**config.mk**
```make
export PLATFORM = asap7
export DESIGN_NAME = rv32m_muldiv_unit_flat
export DESIGN_NICKNAME = d
export VERILOG_FILES = /design/src/rtl/rv32m_muldiv_if.sv /design/src/rtl/rv32m_muldiv_unit.sv /design/src/flat_wrapper.sv
export SDC_FILE = /design/constraint.sdc
export NUM_CORES = 1
export LEC_CHECK = 0
export BUFFER_PORTS_ARGS = -buffer_cell BUFx3_ASAP7_75t_R
export CORE_MARGIN = 1.2
export CORE_UTILIZATION = 55
export CORNER = BC
export CTS_CLUSTER_DIAMETER = 5
export CTS_CLUSTER_SIZE = 40
export DETAILED_ROUTE_END_ITERATION = 10
export GPL_ROUTABILITY_DRIVEN = 0
export GPL_TIMING_DRIVEN = 0
export PLACE_DENSITY = 0.78
export SLEW_MARGIN = 20
export SYNTH_ARGS = -nofsm -noshare
export SYNTH_HDL_FRONTEND = slang
export SYNTH_SLANG_ARGS = --single-unit
```
**constraint.sdc**
```tcl
# times in ps, capacitances in fF
create_clock -name clk -period 520 [get_ports clk]
set_input_delay 78 -clock clk [delete_from_list [all_inputs] [get_ports clk]]
set_output_delay 78 -clock clk [all_outputs]
set_load 1 [all_outputs]
```
**src/rtl/rv32m_muldiv_if.sv**
```systemverilog
// Handshake/operand bundle between the execute stage and the RV32M unit.
interface rv32m_muldiv_if #(
  parameter int XLEN = 32,
  parameter int RD_W = 5
);
  logic            start;
  logic [2:0]      funct3;
  logic [XLEN-1:0] rs1_dat;
  logic [XLEN-1:0] rs2_dat;
  logic [RD_W-1:0] rd_addr_in;
  logic            kill;
  logic            busy;
  logic            done;
  logic [XLEN-1:0] result;
  logic [RD_W-1:0] rd_addr_out;

  modport master (
    output start, funct3, rs1_dat, rs2_dat,
    output rd_addr_in, kill,
    input  busy, done, result, rd_addr_out
  );

  modport slave (
    input  start, funct3, rs1_dat, rs2_dat,
    input  rd_addr_in, kill,
    output busy, done, result, rd_addr_out
  );
endinterface

```
**src/rtl/rv32m_muldiv_unit.sv**
```systemverilog
// Iterative RV32M multiply/divide unit: radix-2 shift-add
// multiply and restoring divide, 32 iterations, one op in flight.
module rv32m_muldiv_unit #(
  parameter int XLEN = 32,
  parameter int RD_W = 5
) (
  input  logic           clk,
  input  logic           rst_n,
  rv32m_muldiv_if.slave  io
);

  typedef enum logic [1:0] {
    IDLE,
    CALC,
    DONE
  } state_e;

  localparam logic [XLEN-1:0] MIN_NEG =
    {1'b1, {(XLEN-1){1'b0}}};

  state_e          state_q;
  logic [4:0]      cnt_q;
  logic [2:0]      f3_q;
  logic            neg_q;
  logic [XLEN-1:0] m_q;
  logic [XLEN-1:0] hi_q;
  logic [XLEN-1:0] lo_q;
  logic [RD_W-1:0] rdp_q;
  logic [RD_W-1:0] rd_q;
  logic [XLEN-1:0] res_q;

  logic            a_sgn;
  logic            b_sgn;
  logic            sa;
  logic            sb;
  logic [XLEN-1:0] mag_a;
  logic [XLEN-1:0] mag_b;
  logic            div0;
  logic            ovf;
  logic [XLEN-1:0] spec_res;
  logic            neg_d;

  logic [XLEN:0]     sum;
  logic [XLEN:0]     rem;
  logic              ge;
  logic [XLEN-1:0]   hi_d;
  logic [XLEN-1:0]   lo_d;
  logic [2*XLEN-1:0] prod_s;
  logic [XLEN-1:0]   quo_s;
  logic [XLEN-1:0]   rem_s;
  logic [XLEN-1:0]   res_fin;

  assign io.busy        = (state_q != IDLE);
  assign io.done        = (state_q == DONE);
  assign io.result      = res_q;
  assign io.rd_addr_out = rd_q;

  // Operand decode at accept
  always_comb begin
    a_sgn = io.funct3[2] ? !io.funct3[0]
                         : (io.funct3[1:0] != 2'b11);
    b_sgn = io.funct3[2] ? !io.funct3[0]
                         : !io.funct3[1];
    sa    = a_sgn & io.rs1_dat[XLEN-1];
    sb    = b_sgn & io.rs2_dat[XLEN-1];
    mag_a = sa ? (~io.rs1_dat + 1'b1) : io.rs1_dat;
    mag_b = sb ? (~io.rs2_dat + 1'b1) : io.rs2_dat;
    div0  = io.funct3[2] && (io.rs2_dat == '0);
    ovf   = io.funct3[2] && !io.funct3[0]
            && (io.rs1_dat == MIN_NEG)
            && (io.rs2_dat == '1);
    spec_res = '0;
    if (div0)
      spec_res = io.funct3[1] ? io.rs1_dat : '1;
    else if (ovf)
      spec_res = io.funct3[1] ? '0 : MIN_NEG;
    // Remainder takes the dividend sign only
    neg_d = (io.funct3[2] && io.funct3[1])
            ? sa : (sa ^ sb);
  end

  // One iteration of the shared datapath
  always_comb begin
    sum  = '0;
    rem  = '0;
    ge   = 1'b0;
    hi_d = hi_q;
    lo_d = lo_q;
    if (f3_q[2]) begin
      rem  = {hi_q, lo_q[XLEN-1]};
      ge   = (rem >= {1'b0, m_q});
      hi_d = ge ? (rem[XLEN-1:0] - m_q)
                : rem[XLEN-1:0];
      lo_d = {lo_q[XLEN-2:0], ge};
    end else begin
      sum  = {1'b0, hi_q}
             + (lo_q[0] ? {1'b0, m_q} : '0);
      hi_d = sum[XLEN:1];
      lo_d = {sum[0], lo_q[XLEN-1:1]};
    end
  end

  // Sign correction on the final iteration
  always_comb begin
    prod_s = neg_q ? (~{hi_d, lo_d} + 1'b1)
                   : {hi_d, lo_d};
    quo_s  = neg_q ? (~lo_d + 1'b1) : lo_d;
    rem_s  = neg_q ? (~hi_d + 1'b1) : hi_d;
    res_fin = '0;
    unique case (1'b1)
      (f3_q == 3'b000):
        res_fin = prod_s[XLEN-1:0];
      (!f3_q[2] && (f3_q != 3'b000)):
        res_fin = prod_s[2*XLEN-1:XLEN];
      (f3_q[2] && !f3_q[1]):
        res_fin = quo_s;
      (f3_q[2] && f3_q[1]):
        res_fin = rem_s;
      default:
        res_fin = '0;
    endcase
  end

  always_ff @(posedge clk or negedge rst_n) begin
    if (!rst_n) begin
      state_q <= IDLE;
      cnt_q   <= '0;
      f3_q    <= '0;
      neg_q   <= 1'b0;
      m_q     <= '0;
      hi_q    <= '0;
      lo_q    <= '0;
      rdp_q   <= '0;
      rd_q    <= '0;
      res_q   <= '0;
    end else if (io.kill) begin
      state_q <= IDLE;
      cnt_q   <= '0;
    end else begin
      unique case (state_q)
        IDLE: begin
          if (io.start) begin
            f3_q  <= io.funct3;
            neg_q <= neg_d;
            rdp_q <= io.rd_addr_in;
            cnt_q <= '0;
            hi_q  <= '0;
            m_q   <= io.funct3[2] ? mag_b : mag_a;
            lo_q  <= io.funct3[2] ? mag_a : mag_b;
            if (div0 || ovf) begin
              res_q   <= spec_res;
              rd_q    <= io.rd_addr_in;
              state_q <= DONE;
            end else begin
              state_q <= CALC;
            end
          end
        end
        CALC: begin
          hi_q  <= hi_d;
          lo_q  <= lo_d;
          cnt_q <= cnt_q + 5'd1;
          if (cnt_q == 5'd31) begin
            res_q   <= res_fin;
            rd_q    <= rdp_q;
            state_q <= DONE;
          end
        end
        DONE: begin
          state_q <= IDLE;
        end
        default: begin
          state_q <= IDLE;
        end
      endcase
    end
  end

endmodule

```
**src/flat_wrapper.sv**
```systemverilog
// flat-port wrapper written by rule: the top's interface ports become plain ports
module rv32m_muldiv_unit_flat 
#(
  parameter int XLEN = 32,
  parameter int RD_W = 5
)
  (clk, rst_n, io_start, io_funct3, io_rs1_dat, io_rs2_dat, io_rd_addr_in, io_kill, io_busy, io_done, io_result, io_rd_addr_out);
  rv32m_muldiv_if #(.XLEN(XLEN), .RD_W(RD_W)) io_i ();
  input  logic clk;
  input  logic rst_n;
  input wire logic [$bits(io_i.start)-1:0] io_start;
  input wire logic [$bits(io_i.funct3)-1:0] io_funct3;
  input wire logic [$bits(io_i.rs1_dat)-1:0] io_rs1_dat;
  input wire logic [$bits(io_i.rs2_dat)-1:0] io_rs2_dat;
  input wire logic [$bits(io_i.rd_addr_in)-1:0] io_rd_addr_in;
  input wire logic [$bits(io_i.kill)-1:0] io_kill;
  output wire logic [$bits(io_i.busy)-1:0] io_busy;
  output wire logic [$bits(io_i.done)-1:0] io_done;
  output wire logic [$bits(io_i.result)-1:0] io_result;
  output wire logic [$bits(io_i.rd_addr_out)-1:0] io_rd_addr_out;
  assign io_i.start = io_start;
  assign io_i.funct3 = io_funct3;
  assign io_i.rs1_dat = io_rs1_dat;
  assign io_i.rs2_dat = io_rs2_dat;
  assign io_i.rd_addr_in = io_rd_addr_in;
  assign io_i.kill = io_kill;
  assign io_busy = io_i.busy;
  assign io_done = io_i.done;
  assign io_result = io_i.result;
  assign io_rd_addr_out = io_i.rd_addr_out;
  rv32m_muldiv_unit #(.XLEN(XLEN), .RD_W(RD_W)) u_core (.clk(clk), .rst_n(rst_n), .io(io_i));
endmodule
```
**asap7_excerpts/config.mk**
```make
# Some lines of asap7/config.mk
# A value set with ?= is a default, which the design's own settings replace.
export DONT_USE_CELLS          = *x1p*_ASAP7* *xp*_ASAP7*
export DONT_USE_CELLS          += SDF* ICG*
export IO_PLACER_H             ?= M4
export IO_PLACER_V             ?= M5
export MIN_ROUTING_LAYER       ?= M2
export MIN_CLK_ROUTING_LAYER   ?= M4
export MAX_ROUTING_LAYER       ?= M7
```
**asap7_excerpts/tech.lef**
```lef
# Some lines of asap7/lef/asap7_tech_1x_201209.lef
LAYER M2
  TYPE ROUTING ;
  DIRECTION HORIZONTAL ;
  WIDTH 0.018 ;
  PITCH 0.045 0.036 ;
END M2
LAYER M3
  TYPE ROUTING ;
  DIRECTION VERTICAL ;
  PITCH 0.036 ;
  WIDTH 0.018 ;
END M3
LAYER M4
  TYPE ROUTING ;
  DIRECTION HORIZONTAL ;
  PITCH 0.048 ;
  WIDTH 0.024 ;
END M4
LAYER M5
  TYPE ROUTING ;
  DIRECTION VERTICAL ;
  PITCH 0.048 ;
  WIDTH 0.024 ;
END M5
LAYER M6
  TYPE ROUTING ;
  DIRECTION HORIZONTAL ;
  PITCH 0.064 ;
  WIDTH 0.032 ;
END M6
LAYER M7
  TYPE ROUTING ;
  DIRECTION VERTICAL ;
  PITCH 0.064 ;
  WIDTH 0.032 ;
  TYPE ROUTING ;
  DIRECTION VERTICAL ;
END M7
# Some lines of asap7/lef/asap7sc7p5t_28_R_1x_220121a.lef
SITE asap7sc7p5t
  CLASS CORE ;
  SIZE 0.054 BY 0.270 ;
END asap7sc7p5t
```
**asap7_excerpts/setRC.tcl**
```tcl
# Some lines of asap7/setRC.tcl
# kohm/um and fF/um, for estimates until the routed wires are extracted.
set_layer_rc -layer M2 -resistance 4.62311E-02 -capacitance 1.84542E-01
set_layer_rc -layer M3 -resistance 3.63251E-02 -capacitance 1.53955E-01
set_layer_rc -layer M4 -resistance 2.03083E-02 -capacitance 1.89434E-01
set_layer_rc -layer M5 -resistance 1.93005E-02 -capacitance 1.71593E-01
set_layer_rc -layer M6 -resistance 1.18619E-02 -capacitance 1.76146E-01
set_layer_rc -layer M7 -resistance 1.25311E-02 -capacitance 1.47030E-01
set_wire_rc -signal -resistance 3.23151E-02 -capacitance 1.73323E-01
set_wire_rc -clock -resistance 5.13971E-02 -capacitance 1.44549E-01
```
**asap7_excerpts/cells.lib**
```liberty
/* Excerpt of the cell library that the flow read, with its values unchanged. Cells: for some kinds
   of gate, the type with the most instances after synthesis (run 1). It also covers part of the
   worst setup path after synthesis (run 1). Delay tables are given for some arcs of that path, cut
   to the rows and columns near its slews and loads. Of an arc's conditions, only those that set its
   delay on the path are kept. Units and nominal conditions, the same in each file, are given once.
   Other cells, attributes and tables are omitted. */
/* asap7/lib/NLDM/asap7sc7p5t_AO_RVT_FF_nldm_211120.lib.gz */
library (asap7sc7p5t_AO_RVT_FF_nldm_211120) {
  delay_model : table_lookup;
  capacitive_load_unit (1,ff);
  leakage_power_unit : "1pW";
  time_unit : "1ps";
  voltage_unit : "1V";
  nom_temperature : 0;
  nom_voltage : 0.77;
  operating_conditions (PVT_0P77V_0C) {
    process : 1;
    temperature : 0;
    voltage : 0.77;
  }
  lu_table_template (delay_template_7x7_x1) {
    variable_1 : input_net_transition;
    variable_2 : total_output_net_capacitance;
  }
  cell (AO21x1_ASAP7_75t_R) {
    area : 0.08748;
    leakage_power () {
      value : 82.0151;
    }
    pin (Y) {
      direction : output;
      function : "(A1 * A2) + (B)";
    }
    pin (A1) {
      direction : input;
      capacitance : 0.620008;
      rise_capacitance : 0.620008;
      fall_capacitance : 0.611597;
    }
    pin (A2) {
      direction : input;
      capacitance : 0.634173;
      rise_capacitance : 0.634173;
      fall_capacitance : 0.634001;
    }
    pin (B) {
      direction : input;
      capacitance : 0.634463;
      rise_capacitance : 0.626818;
      fall_capacitance : 0.634463;
    }
  }
  cell (AO22x1_ASAP7_75t_R) {
    area : 0.13122;
    pin (Y) {
      direction : output;
      function : "(A1 * A2) + (B1 * B2)";
      timing () {
        related_pin : "B1";
        timing_sense : positive_unate;
        timing_type : combinational;
        when : "(!A1 * A2 * B2)";
        cell_rise (delay_template_7x7_x1) {
          index_1 ("5, 10");
          index_2 ("0.72, 1.44, 2.88");
          values ( \
            "15.0232, 17.5319, 21.8635", \
            "15.9356, 18.4395, 22.7721" \
          );
        }
      }
    }
    pin (A1) {
      direction : input;
      capacitance : 0.415121;
      rise_capacitance : 0.415121;
      fall_capacitance : 0.414887;
    }
    pin (A2) {
      direction : input;
      capacitance : 0.451093;
      rise_capacitance : 0.445555;
      fall_capacitance : 0.451093;
    }
    pin (B1) {
      direction : input;
      capacitance : 0.439486;
      rise_capacitance : 0.439486;
      fall_capacitance : 0.434294;
    }
    pin (B2) {
      direction : input;
      capacitance : 0.466129;
      rise_capacitance : 0.466129;
      fall_capacitance : 0.465552;
    }
  }
}
/* asap7/lib/NLDM/asap7sc7p5t_INVBUF_RVT_FF_nldm_220122.lib.gz */
library (asap7sc7p5t_INVBUF_RVT_FF_nldm_211120) {
  lu_table_template (delay_template_7x7_x1) {
    variable_1 : input_net_transition;
    variable_2 : total_output_net_capacitance;
  }
  cell (BUFx2_ASAP7_75t_R) {
    area : 0.0729;
    leakage_power () {
      value : 86.9786;
    }
    pin (Y) {
      direction : output;
      function : "A";
      timing () {
        related_pin : "A";
        timing_sense : positive_unate;
        timing_type : combinational;
        cell_rise (delay_template_7x7_x1) {
          index_1 ("10, 20, 40, 80");
          index_2 ("2.88, 5.76, 11.52, 23.04");
          values ( \
            "16.6819, 20.7855, 28.5441, 43.7948", \
            "19.4002, 23.4934, 31.2509, 46.5124", \
            "23.184, 27.2907, 35.1222, 50.3904", \
            "28.1015, 32.3042, 40.0777, 55.4388" \
          );
        }
      }
    }
    pin (A) {
      direction : input;
      capacitance : 0.577042;
      rise_capacitance : 0.577042;
      fall_capacitance : 0.576706;
    }
  }
}
/* asap7/lib/NLDM/asap7sc7p5t_OA_RVT_FF_nldm_211120.lib.gz */
library (asap7sc7p5t_OA_RVT_FF_nldm_211120) {
  lu_table_template (delay_template_7x7_x1) {
    variable_1 : input_net_transition;
    variable_2 : total_output_net_capacitance;
  }
  cell (OA211x2_ASAP7_75t_R) {
    area : 0.11664;
    pin (Y) {
      direction : output;
      function : "(A1 * B * C) + (A2 * B * C)";
      timing () {
        related_pin : "C";
        timing_sense : positive_unate;
        timing_type : combinational;
        when : "(A1 * A2 * B)";
        cell_fall (delay_template_7x7_x1) {
          index_1 ("10, 20, 40");
          index_2 ("1.44, 2.88, 5.76");
          values ( \
            "28.6706, 31.5883, 36.2155", \
            "31.9513, 34.8739, 39.486", \
            "39.046, 41.9706, 46.5695" \
          );
        }
      }
    }
    pin (A1) {
      direction : input;
      capacitance : 0.541166;
      rise_capacitance : 0.536639;
      fall_capacitance : 0.541166;
    }
    pin (A2) {
      direction : input;
      capacitance : 0.570419;
      rise_capacitance : 0.570067;
      fall_capacitance : 0.570419;
    }
    pin (B) {
      direction : input;
      capacitance : 0.437017;
      rise_capacitance : 0.437017;
      fall_capacitance : 0.430291;
    }
    pin (C) {
      direction : input;
      capacitance : 0.447261;
      rise_capacitance : 0.447261;
      fall_capacitance : 0.439142;
    }
  }
}
/* asap7/lib/NLDM/asap7sc7p5t_SIMPLE_RVT_FF_nldm_211120.lib.gz */
library (asap7sc7p5t_SIMPLE_RVT_FF_nldm_250407) {
  lu_table_template (delay_template_7x7) {
    variable_1 : input_net_transition;
    variable_2 : total_output_net_capacitance;
  }
  cell (AND2x2_ASAP7_75t_R) {
    area : 0.08748;
    cell_leakage_power : 91.3895;
    leakage_power () {
      value : 91.3895;
    }
    pin (Y) {
      direction : output;
      function : "(A * B)";
    }
    pin (A) {
      direction : input;
      capacitance : 0.565527;
      rise_capacitance : 0.565527;
      fall_capacitance : 0.554236;
    }
    pin (B) {
      direction : input;
      capacitance : 0.577011;
      rise_capacitance : 0.576139;
      fall_capacitance : 0.577011;
    }
  }
  cell (AND3x1_ASAP7_75t_R) {
    area : 0.08748;
    pin (Y) {
      direction : output;
      function : "(A * B * C)";
      timing () {
        related_pin : "B";
        timing_sense : positive_unate;
        timing_type : combinational;
        cell_fall (delay_template_7x7) {
          index_1 ("20, 40");
          index_2 ("0.72, 1.44");
          values ( \
            "15.1641, 17.1399", \
            "18.8253, 20.8739" \
          );
        }
      }
    }
    pin (A) {
      direction : input;
      capacitance : 0.653322;
      rise_capacitance : 0.652422;
      fall_capacitance : 0.653322;
    }
    pin (B) {
      direction : input;
      capacitance : 0.612447;
      rise_capacitance : 0.612447;
      fall_capacitance : 0.601276;
    }
    pin (C) {
      direction : input;
      capacitance : 0.645417;
      rise_capacitance : 0.645417;
      fall_capacitance : 0.633478;
    }
  }
  cell (OR2x2_ASAP7_75t_R) {
    area : 0.08748;
    pin (Y) {
      direction : output;
      function : "(A) + (B)";
      timing () {
        related_pin : "B";
        timing_sense : positive_unate;
        timing_type : combinational;
        cell_rise (delay_template_7x7) {
          index_1 ("10, 20, 40, 80");
          index_2 ("1.44, 2.88, 5.76");
          values ( \
            "15.043, 17.3886, 21.5341", \
            "17.8193, 20.1622, 24.3099", \
            "21.6832, 24.0893, 28.3038", \
            "26.7702, 29.2902, 33.576" \
          );
        }
      }
    }
    pin (A) {
      direction : input;
      capacitance : 0.574119;
      rise_capacitance : 0.561511;
      fall_capacitance : 0.574119;
    }
    pin (B) {
      direction : input;
      capacitance : 0.572042;
      rise_capacitance : 0.572042;
      fall_capacitance : 0.571471;
    }
  }
}
```
Cells and area after synthesis (run 1), for the excerpt's cell types --
Instances and area:
- AO21x1 | count 234, area 20.470 sq um
- AND2x2 | count 187, area 16.359 sq um
- BUFx2 | count 178, area 12.976 sq um
- OA211x2 | count 108, area 12.597 sq um
- AND3x1 | count 90, area 7.873 sq um
- OR2x2 | count 74, area 6.474 sq um
- AO22x1 | count 23, area 3.018 sq um
- other types (38) | count 1536, area 219.794 sq um
- total | count 2430, area 299.561 sq um

Slew, load and delay along the worst setup path after synthesis (run 1) --
Ideal clock, no wire load.
Start of the path: kind flip-flop to flip-flop, launch clock arrival 0.0 ps
Arcs:
- DFFASRHQNx1 | arc CLK->QN, transitions rise->rise, slew at the input 0.0 ps, output load 0.58 fF, cell delay 34.7 ps
- BUFx2 | arc A->Y, transitions rise->rise, slew at the input 12.5 ps, output load 4.09 fF, cell delay 19.1 ps
- BUFx2 | arc A->Y, transitions rise->rise, slew at the input 15.2 ps, output load 8.60 fF, cell delay 26.0 ps
- BUFx2 | arc A->Y, transitions rise->rise, slew at the input 28.4 ps, output load 9.33 fF, cell delay 29.9 ps
- BUFx2 | arc A->Y, transitions rise->rise, slew at the input 30.7 ps, output load 9.73 fF, cell delay 30.9 ps
- BUFx2 | arc A->Y, transitions rise->rise, slew at the input 31.9 ps, output load 9.24 fF, cell delay 30.5 ps
- OR2x2 | arc B->Y, transitions rise->rise, slew at the input 30.6 ps, output load 1.65 fF, cell delay 20.2 ps
- FAx1 | arc CI->CON, transitions rise->fall, slew at the input 9.3 ps, output load 2.59 fF, cell delay 20.1 ps
- OA211x2 | arc A2->Y, transitions fall->fall, slew at the input 38.4 ps, output load 1.31 fF, cell delay 31.6 ps
- OR4x1 | arc A->Y, transitions fall->fall, slew at the input 10.9 ps, output load 2.91 fF, cell delay 30.7 ps
- AND3x1 | arc B->Y, transitions fall->fall, slew at the input 20.9 ps, output load 1.16 fF, cell delay 16.5 ps
- OA211x2 | arc A1->Y, transitions fall->fall, slew at the input 8.4 ps, output load 2.89 fF, cell delay 25.9 ps
- OA31x2 | arc A3->Y, transitions fall->fall, slew at the input 14.9 ps, output load 3.94 fF, cell delay 23.2 ps
- OA211x2 | arc A2->Y, transitions fall->fall, slew at the input 15.9 ps, output load 0.53 fF, cell delay 23.6 ps
- AO221x1 | arc C->Y, transitions fall->fall, slew at the input 9.0 ps, output load 4.22 fF, cell delay 32.2 ps
- OA211x2 | arc C->Y, transitions fall->fall, slew at the input 25.4 ps, output load 1.66 fF, cell delay 34.3 ps
- AND2x2 | arc B->Y, transitions fall->fall, slew at the input 11.9 ps, output load 1.85 fF, cell delay 16.8 ps
- AND4x1 | arc C->Y, transitions fall->fall, slew at the input 8.3 ps, output load 0.63 fF, cell delay 12.4 ps
- AO21x1 | arc A2->Y, transitions fall->fall, slew at the input 6.1 ps, output load 0.92 fF, cell delay 14.4 ps
- XNOR2x2 | arc B->Y, transitions fall->rise, slew at the input 8.4 ps, output load 0.49 fF, cell delay 19.8 ps
- AO221x1 | arc A2->Y, transitions rise->rise, slew at the input 6.5 ps, output load 0.44 fF, cell delay 19.0 ps
- AO22x1 | arc B1->Y, transitions rise->rise, slew at the input 8.2 ps, output load 0.62 fF, cell delay 15.3 ps
End of the path: arrival 527.0 ps, data required time 505.2 ps, setup slack -21.9 ps

==> metrics.txt, run 1 <==
outcome completed; Num CTS Buffers 17; Filler Cell Count 2840; Die Y 25.7 um; yosys warns 1; area leader, netlist DFFASRHQNx1; Max stage delay cell, worst path AND4x1; register area share after synthesis 0.189; setup_tns 0 ps; GR Overflow Total 0; TritonCTS clock tree built; required time worst endpoint 573 ps; total clock sinks 149; CP peak stage delay 42 ps; fmax 1920 MHz; post-placement setup slack -79.8 ps; Post-Route WL 10100 um; Routed Antenna Nets 0; Vias 27900; DR pass1 iterations 5; Worst slew margin 0.615; I/O pin total 115; CTS root buf BUFx8; final worst slack 0.160 ps; syn_area_per_cell 0.123 um^2; Slew Viols, Final 0; Primary FF master, synth DFFASRHQNx1; post-synthesis register bit count 149; Routed wire per std cell 3.48 um; period utilization 1.00; row count 85; Yosys cell types 45; CP arrival 573 ps; VDD IR max 4.24 mV; dominant cells by area after synthesis DFFASRHQNx1, XNOR2x2, AO21x1, AND2x2, OA21x2; DPL Wire Length 8230 um; Max clock buf depth 2; total power 5.15 mW; PortBufs 113; Setup crit start kind register; fraction of layout cells with a size suffix above 1 0.443; R2R Path End u_core.io.result[21]; Hold Vio Cnt, Final 0; FF-to-FF path depth 17; clk slew on worst S/H paths 11 ps; CP cell instances BUFx2, XNOR2x2, AND4x1, AND4x1, AND2x2, AOI221x1, AND3x1, BUFx2, OA211x2, OR4x2, OA211x2, AND4x1, OA21x2, XOR2x2, AO221x1, OA211x2, AO21x1; Max-cap violations 0; P&R area growth vs syn 11.1%; area of the core 534 um^2; H-tree Lvls 4; Worst Hold Class in -> async; number of global-route vias before repair 23300; vias per cell 9.58; post-synth top area share 0.189; worst slew pin tran 123 ps; r2r startpoint u_core.m_q[30]; first-pass GRT wire length 14300 um; DRC Markers 0; Worst Clk Skew 14.6 ps; cell count after synthesis 2430; GRT Total Usage 0.176; die span in x 25.7 um; CP Class reg -> reg; largest net degree at the start of global routing 60; Worst Path Max Fanout 10; Initial DRC Count 936; nets@finish 2806; Cell Area, Synth 300 um^2; # setup viols final 0; Post-synth ARST share 1.00; Crit. End Element register; Worst-Skew Late Latency 71 ps; Tmin final 520 ps; starting density of the core 0.561; # diodes 0; FF-to-FF setup slack 0.2 ps; Pwr Density 15500 mW/mm^2; Leak 211 nW; die area 662 um^2
==> repair_timing <==
action / in CTS / in global routing
setup buffers: 1 / 18
pin swaps: 2 / 13
setup endpoints to repair: 25 / 34
hold buffers: 0 / 0
gates resized for setup: 13 / 18
cloned: 0 / 0
==> kinds of logic after synthesis <==
kind of cell | after synthesis | synth area share
DFF | 149 | 0.189
xor gates and xnor gates | 246 | 0.132
and+or+nand+nor | 797 | 0.248
buffers and inverters | 333 | 0.0687
AOI/OAI and AO/OA | 882 | 0.353
other | 1 | 0.000146
adders and majority gates | 22 | 0.0101
==> stage by stage <==
| stage | instance area, um^2 | cells | hold WS (ps) | util |
|---|---|---|---|---|
| 6_report | 333 | 2911 | 19.1 | 0.623 |
| 5_1_grt | 333 | 2911 | 18.2 | 0.623 |
| 4_1_cts | 331 | 2894 | 18.4 | 0.619 |
| 3_5_place_dp | 322 | 2863 | 38.7 | 0.602 |
| 3_3_place_gp | 321 | 2861 | 38.3 | 0.601 |
| 2_1_floorplan | 306 | 2578 | 36.9 | - |
==> where the power goes <==
| part | switching, mW | total [mW] | internal, mW | leakage, nW |
|---|---|---|---|---|
| combinational | 2.04 | 3.89 | 1.85 | 188 |
| clock | 0.243 | 0.576 | 0.333 | 6.89 |
| sequential | 0.110 | 0.686 | 0.575 | 16.8 |
| total | 2.39 | 5.15 | 2.76 | 211 |
==> critical path, delay by kind of cell (launching register included) <==
kind                      cells  cell delay, ps
xor gates and xnor gates      2              53
buffers and inverters         2              53
and+or+nand+nor               6             176
AOI/OAI and AO/OA             7             169
DFF                           1              38
==> layout make-up <==
type / count / area (um^2) / area share
clock inverter: 14 / 3.18 / 0.00955
clock buffer: 18 / 5.54 / 0.0167
multi-input combinational: 1947 / 223 / 0.670
buffer: 189 / 14.5 / 0.0435
inverter: 141 / 6.27 / 0.0188
tie: 149 / 6.52 / 0.0196
sequential: 149 / 56.5 / 0.170
timing repair buffer: 134 / 12.3 / 0.0370
tap: 170 / 4.96 / 0.0149
==> worst max-delay path by stage <==
| stage | from | end | cells past startpoint |
|---|---|---|---|
| 2_1_floorplan | u_core.lo_q[0] | u_core.io.result[25] | 21 |
| 3_3_place_gp | u_core.lo_q[0] | u_core.io.result[25] | 21 |
| 3_5_place_dp | u_core.lo_q[0] | u_core.io.result[25] | 21 |
| 4_1_cts | u_core.lo_q[0] | u_core.io.result[25] | 19 |
| 5_1_grt | u_core.lo_q[0] | u_core.io.result[25] | 18 |
| 6_report | u_core.m_q[30] | u_core.io.result[21] | 17 |
==> synth_stat cells, types with 3 or more instances <==
master,n
AOI211x1,14
AO22x1,23
AOI221x1,12
MAJx2,20
OR3x1,83
XOR2x2,76
AOI21x1,55
OA222x2,5
OAI21x1,49
OA211x2,108
AO32x1,78
OR5x1,17
NAND2x1,112
OA22x2,10
AND3x1,90
DFFASRHQNx1,149
NAND3x1,12
NOR3x1,17
AND5x1,26
AO221x1,62
OAI22x1,34
BUFx3,10
INVx1,139
AND2x2,187
OA21x2,135
OR4x1,32
OR2x2,74
AO211x2,8
XNOR2x2,168
AO222x2,3
AND4x1,51
AOI22x1,7
NOR2x1,96
OA31x2,23
AO31x2,19
AO21x1,234
BUFx2,178
==> placed cells by master, fill, tap and decap left out, types with 12 or more instances in the layout <==
cell type,count
BUFx3,141
AOI21x1,55
OR4x1,30
OR3x1,82
MAJx2,20
AO31x2,19
AO221x1,59
AOI211x1,14
NOR3x1,17
OAI21x1,49
AO21x1,233
OAI22x1,34
NOR2x1,96
BUFx16f,18
NAND2x1,112
XNOR2x2,168
BUFx2,170
AO22x1,23
OA211x2,108
OA21x2,135
NAND3x1,12
AND3x1,90
AO32x1,78
AND5x1,24
OR2x2,74
OR5x1,16
TIEHIx1,149
AND2x2,187
DFFASRHQNx1,149
XOR2x2,76
OA31x2,23
AND4x1,48
AOI221x1,12
INVx1,134
==> metal layers <==
metal | vias to the layer above | global-route usage | wire, um
M7 | - | 0.0000839 | 0
M6 | 0 | 0.000186 | 19
M5 | 20 | 0.0574 | 472
M4 | 421 | 0.0873 | 2080
M3 | 3293 | 0.329 | 4590
M2 | 14800 | 0.393 | 2960
M1 | 9388 | - | -
==> sequential cells by signal, summed over array words and instances, names as in the netlist <==
| register | count |
|---|---|
| u_core.neg_q | 1 |
| u_core.f3_q | 3 |
| u_core.io.result | 32 |
| u_core.rdp_q | 5 |
| u_core.m_q | 32 |
| u_core.lo_q | 32 |
| u_core.state_q | 2 |
| u_core.io.rd_addr_out | 5 |
| u_core.hi_q | 32 |
| u_core.cnt_q | 5 |
(Power assumes the default switching activity.)
==> inputs of run 2 (changes only) <==
Settings changed: CORE_UTILIZATION 55 to 30, PLACE_DENSITY 0.78 to unset, PLACE_DENSITY_LB_ADDON set to 0.12.
==> run 2 against run 1 <==
  * Critical path type unchanged
  * Routed wire length up 24%
  * First-iteration DRC count down 21%
  * Highest routed layer is now M7
  * Fmax about the same
  * Clock power up 4.0%
  * Sequential cell count unchanged
  * Via count up 0.85%
  * Setup slack better by 0.40 ps
  * Cell count up 5.1%
==> metrics.txt, run 2 (same netlist as run 1, synthesis figures left out) <==
outcome completed; Die Y 34.0 um; DPL Wire Length 10300 um; FF-to-FF path depth 17; Slew Viols, Final 0; die area 0.00116 mm^2; worst slew pin tran 123 ps; nets@finish 2834; TritonCTS clock tree built; DRC Markers 0; # diodes 0; most frequent cells in the layout AO21x1, AND2x2, BUFx3, XNOR2x2, BUFx2; Tmin final 519 ps; top layer in use M7; most used cell along the critical path AND4x1; Vias 28100; Post-Route WL 12500 um; Crit. End Element register; Worst-Skew Late Latency 90 ps; Max-cap violations 0; CP arrival 588 ps; I/O pin total 115; Filler Cell Count 4976; M3 WL 5940 um; DR pass1 iterations 4; total clock sinks 149; PortBufs 113; clk slew on worst S/H paths 14 ps; WL M2 4970 um; Routed Antenna Nets 0; CTS root buf BUFx8; Worst slew margin 0.616; vias per cell 9.19; Num CTS Buffers 17; M4 wire length 1290 um; Setup crit start kind register; GRT Total Usage 0.126; number of global-route vias before repair 23300; required time worst endpoint 589 ps; CP cell instances BUFx4f, XNOR2x2, AND4x1, AND4x1, AND2x2, AO221x2, BUFx4f, OA31x2, OR4x1, AND4x2, AND5x1, AND4x1, AO21x2, NAND2x1, AO221x1, OA211x2, OA22x2; area of the core 988 um^2; GR Overflow Total 0; Routed wire per std cell 4.10 um; fmax 1930 MHz; Worst Hold Class in -> async; starting density of the core 0.303; Worst Path Max Fanout 10; die span in x 34.0 um; most common cell after layout, fill and taps aside AO21x1; period utilization 0.999; # setup viols final 0; H-tree Lvls 4; VDD IR max 5.35 mV; setup_tns 0 ps; P&R area growth vs syn 13.1%; row count 116; Hold Vio Cnt, Final 0; Leak 216 nW; CP Class reg -> reg; Pwr Density 15800 mW/mm^2; Initial DRC Count 742; first-pass GRT wire length 16900 um; CP peak stage delay 42 ps; Max stage delay cell, worst path DFFASRHQNx1; Max clock buf depth 2; final hold slack 9.79 ps; fraction of layout cells with a size suffix above 1 0.455; Worst Clk Skew 32.3 ps; largest net degree at the start of global routing 53
-- run 2: final timing paths --
check | from | to | slack (ps)
worst max-delay path | u_core.hi_q[17] | u_core.io.result[18] | 0.6
worst min-delay path | rst_n | u_core.hi_q[26] | 10
worst max register to register | u_core.hi_q[17] | u_core.io.result[18] | 0.6
worst min register to register | u_core.io.result[0] | u_core.io.result[0] | 39
max in group asynchronous | rst_n | u_core.m_q[8] | 320
min in group clk | io_rd_addr_in[4] | u_core.rdp_q[4] | 10
-- run 2: worst max-delay path, delay by kind of cell, from the launching register on --
| kind | cells | cell delay (ps) |
|---|---|---|
| xor gates and xnor gates | 1 | 30 |
| AOI/OAI and AO/OA | 6 | 152 |
| and+or+nand+nor | 8 | 216 |
| DFF | 1 | 42 |
| buffers and inverters | 2 | 43 |
-- run 2: power by group --
part / leakage, nW / switching [mW] / internal (mW)
clock: 6.87 / 0.236 / 0.363
combinational: 192 / 2.14 / 1.92
sequential: 16.8 / 0.112 / 0.575
total: 216 / 2.49 / 2.86
-- run 2: timing repair --
item / in CTS / in global routing
endpoints found under the setup margin: 30 / 26
resized for setup: 44 / 37
pin swaps: 23 / 15
hold endpoints to repair: 0 / 1
cloned: 0 / 1
setup buffers: 27 / 15
hold buffers: 0 / 1
-- run 2: area by class of cell --
class | count | area [um^2] | area share
flip-flops and latches | 149 | 56.5 | 0.167
clock inverters | 11 | 1.27 | 0.00374
repair buffers | 160 | 14.8 | 0.0437
inverters | 141 | 6.34 | 0.0187
tie cells | 149 | 6.52 | 0.0192
plain buffers | 191 | 15.5 | 0.0457
clock buffers | 21 | 6.07 | 0.0179
well taps | 291 | 8.49 | 0.0250
multi-input cells | 1947 | 223 | 0.659
-- run 2: routing by layer --
| metal | GRT usage | vias to the layer above |
|---|---|---|
| M7 | 0.00101 | - |
| M6 | 0.00122 | 2 |
| M5 | 0.0246 | 2 |
| M4 | 0.0423 | 218 |
| M3 | 0.250 | 2032 |
| M2 | 0.295 | 16400 |
| M1 | - | 9444 |
-- run 2: metrics by stage --
| stage | cells | power [mW] | instance area, um^2 | setup WS, ps | utilization |
|---|---|---|---|---|---|
| 5_1_grt | 3060 | 5.48 | 339 | -0.795 | 0.343 |
| 4_1_cts | 3043 | 5.24 | 337 | 0.0568 | 0.341 |
| 3_3_place_gp | 2982 | 4.55 | 324 | -108 | 0.329 |
| 2_1_floorplan | 2578 | 3.84 | 306 | 2.61 | - |
| 3_5_place_dp | 2985 | 4.56 | 325 | -109 | 0.329 |
| 6_report | 3060 | 5.35 | 339 | 0.556 | 0.343 |
==> inputs of run 3 (changes only) <==
Settings changed: CORE_ASPECT_RATIO set to 0.8, SETUP_SLACK_MARGIN set to 20.0.
==> run 3 against run 2 <==
  * Combinational power rose by 5%
  * Register-to-register slack improved by 8 ps
  * Sequential share of layout area decreased by 0.43 points
  * Largest cell class unchanged
  * Clock skew shrank 15 ps
  * Routed wire length up 3.1%
  * Worst hold slack better by 10 ps
==> metrics.txt, run 3 (same netlist as run 1, synthesis figures left out) <==
post-placement cell count 2955; Sw Share 0.462; CP peak stage delay 42 ps; period utilization 0.984; Worst-Skew Late Latency 75 ps; die span in x 37.7 um; Max stage delay cell, worst path DFFASRHQNx1; starting density of the core 0.303; R2R Path End u_core.io.result[21]; VDD IR max 4.79 mV; WP buf/inv 3; Num CTS Buffers 17; Worst path depth 17; CP arrival 564 ps; Pwr Density 15900 mW/mm^2; Crit path max-delay family compound AO/OA/AOI/OAI gates; most used cell along the critical path AO21x1; Max-cap violations 0; final std cells w/o fill 3097; GR Overflow Total 0; # diodes 0; die area 0.00116 mm^2; PortBufs 113; I/O pin total 115; first-pass GRT wire length 17300 um; # setup viols final 0; Routed Antenna Nets 0; most frequent cells in the layout BUFx3, AO21x1, AND2x2, XNOR2x2; Setup crit start kind register; required time worst endpoint 572 ps; fraction of layout cells with a size suffix above 1 0.474; register share of total power 0.123; GRT Total Usage 0.129; Die Y 30.7 um; Worst Clk Skew 17.0 ps; FF-to-FF path depth 17; CP endpoint u_core.io.result[21]; Vias 28900; Design Area, Final 348 um^2; DRC Markers 0; number of global-route vias before repair 23900; fmax 1960 MHz; total clock sinks 149; Routed wire per std cell 4.18 um; post-layout utilization of the core 0.351; Max clock buf depth 2; Tmin final 512 ps; final hold slack 19.8 ps; r2r startpoint u_core.lo_q[0]; Pint 2.98 mW; nets@finish 2901; H-tree Lvls 4; TritonCTS clock tree built; largest net degree at the start of global routing 57; clock power share 0.108; worst slew pin tran 116 ps; most common cell after layout, fill and taps aside BUFx3; FF-to-FF setup slack 8 ps; area of the core 990 um^2; P&R area growth vs syn 16.1%; Leak 226 nW; row count 104; outcome completed; CP cell instances BUFx6f, BUFx2, BUFx3, AO21x1, AO32x1, AO21x1, AO21x1, AO21x1, AND3x1, OR4x2, OA211x2, AND4x1, OA21x2, XOR2x2, AO221x1, OA211x2, AO21x1; vias per cell 9.34; P_sw 2.56 mW; Worst Hold Class in -> async; Worst Path Max Fanout 10; Worst slew margin 0.636; Slew Viols, Final 0; Hold Vio Cnt, Final 0; setup_tns 0 ps; Area after DPL 325 um^2; DR pass1 iterations 4; DPL Wire Length 10500 um; Gate power share 0.768; total power 5.55 mW; CTS root buf BUFx8; crit path from u_core.lo_q[0]; final worst slack 8.50 ps; Crit. End Element register; Initial DRC Count 690; CP Class reg -> reg; RSZ-0062 raised after global routing true; post-placement setup slack -57.3 ps; clk slew on worst S/H paths 12 ps; Post-Route WL 12900 um
run 3: cell count changes in the layout (fill, tap and decap cells not counted), moves of 5 or more:
cell    change
BUFx3      +66
BUFx6f     +19
BUFx2      -15
INVx2       +5
run 3: timing repair:
item / 4_1_cts / 5_1_grt
setup endpoints to repair: 30 / 37
setup buffers: 63 / 46
hold buffers: 1 / 0
hold endpoints to repair: 1 / 0
gates resized for setup: 80 / 46
pin swaps: 66 / 61
run 3: how the worst min path moves through the flow:
stage | startpoint | to | slack, ps | cells after the start
after detailed placement | u_core.io.rd_addr_out[3] | u_core.io.rd_addr_out[3] | 39 | 1
after CTS | rst_n | u_core.lo_q[6] | 7 | 2
final | rst_n | u_core.lo_q[6] | 20 | 2
after floorplan | u_core.io.result[0] | u_core.io.result[0] | 37 | 1
after global routing | rst_n | u_core.lo_q[6] | 16 | 2
after global placement | u_core.io.result[19] | u_core.io.result[19] | 39 | 1
run 3: power by group through the flow:
stage	Clock, mW	Sequential, mW	Combinational, mW
3_5_place_dp	0	0.692	3.88
3_3_place_gp	0	0.694	3.87
6_report	0.601	0.683	4.26
2_1_floorplan	0	0.674	3.17
4_1_cts	0.611	0.682	4.09
5_1_grt	0.626	0.691	4.37
run 3: routing by layer:
layer / routed length [um] / up-vias / part of all wire / GRT usage
M1: - / 9577 / - / -
M5: 234 / 6 / 0.018 / 0.0219
M7: 0 / - / 0 / 0
M4: 1950 / 231 / 0.15 / 0.0685
M6: 5 / 2 / 0.00039 / 0
M2: 5360 / 16600 / 0.41 / 0.323
M3: 5380 / 2512 / 0.42 / 0.223
run 3: worst register-to-register path, stage delays in order, from the launching register on:
cell,delay (ps)
DFFASRHQNx1,42
BUFx6f,18
BUFx2,38
BUFx3,33
AO21x1,27
AO32x1,36
AO21x1,22
AO21x1,24
AO21x1,33
AND3x1,24
OR4x2,42
OA211x2,40
AND4x1,20
OA21x2,19
XOR2x2,24
AO221x1,22
OA211x2,23
AO21x1,13
run 3: final cells by class:
class,instances,area (um^2)
buffer,192,16.8
clock buffer,21,6.12
clock inverter,11,2.46
fill,4973,642
inverter,141,6.39
multi-input combinational,1947,225
sequential,149,56.5
tap,261,7.61
tie,149,6.52
timing repair buffer,226,20.8
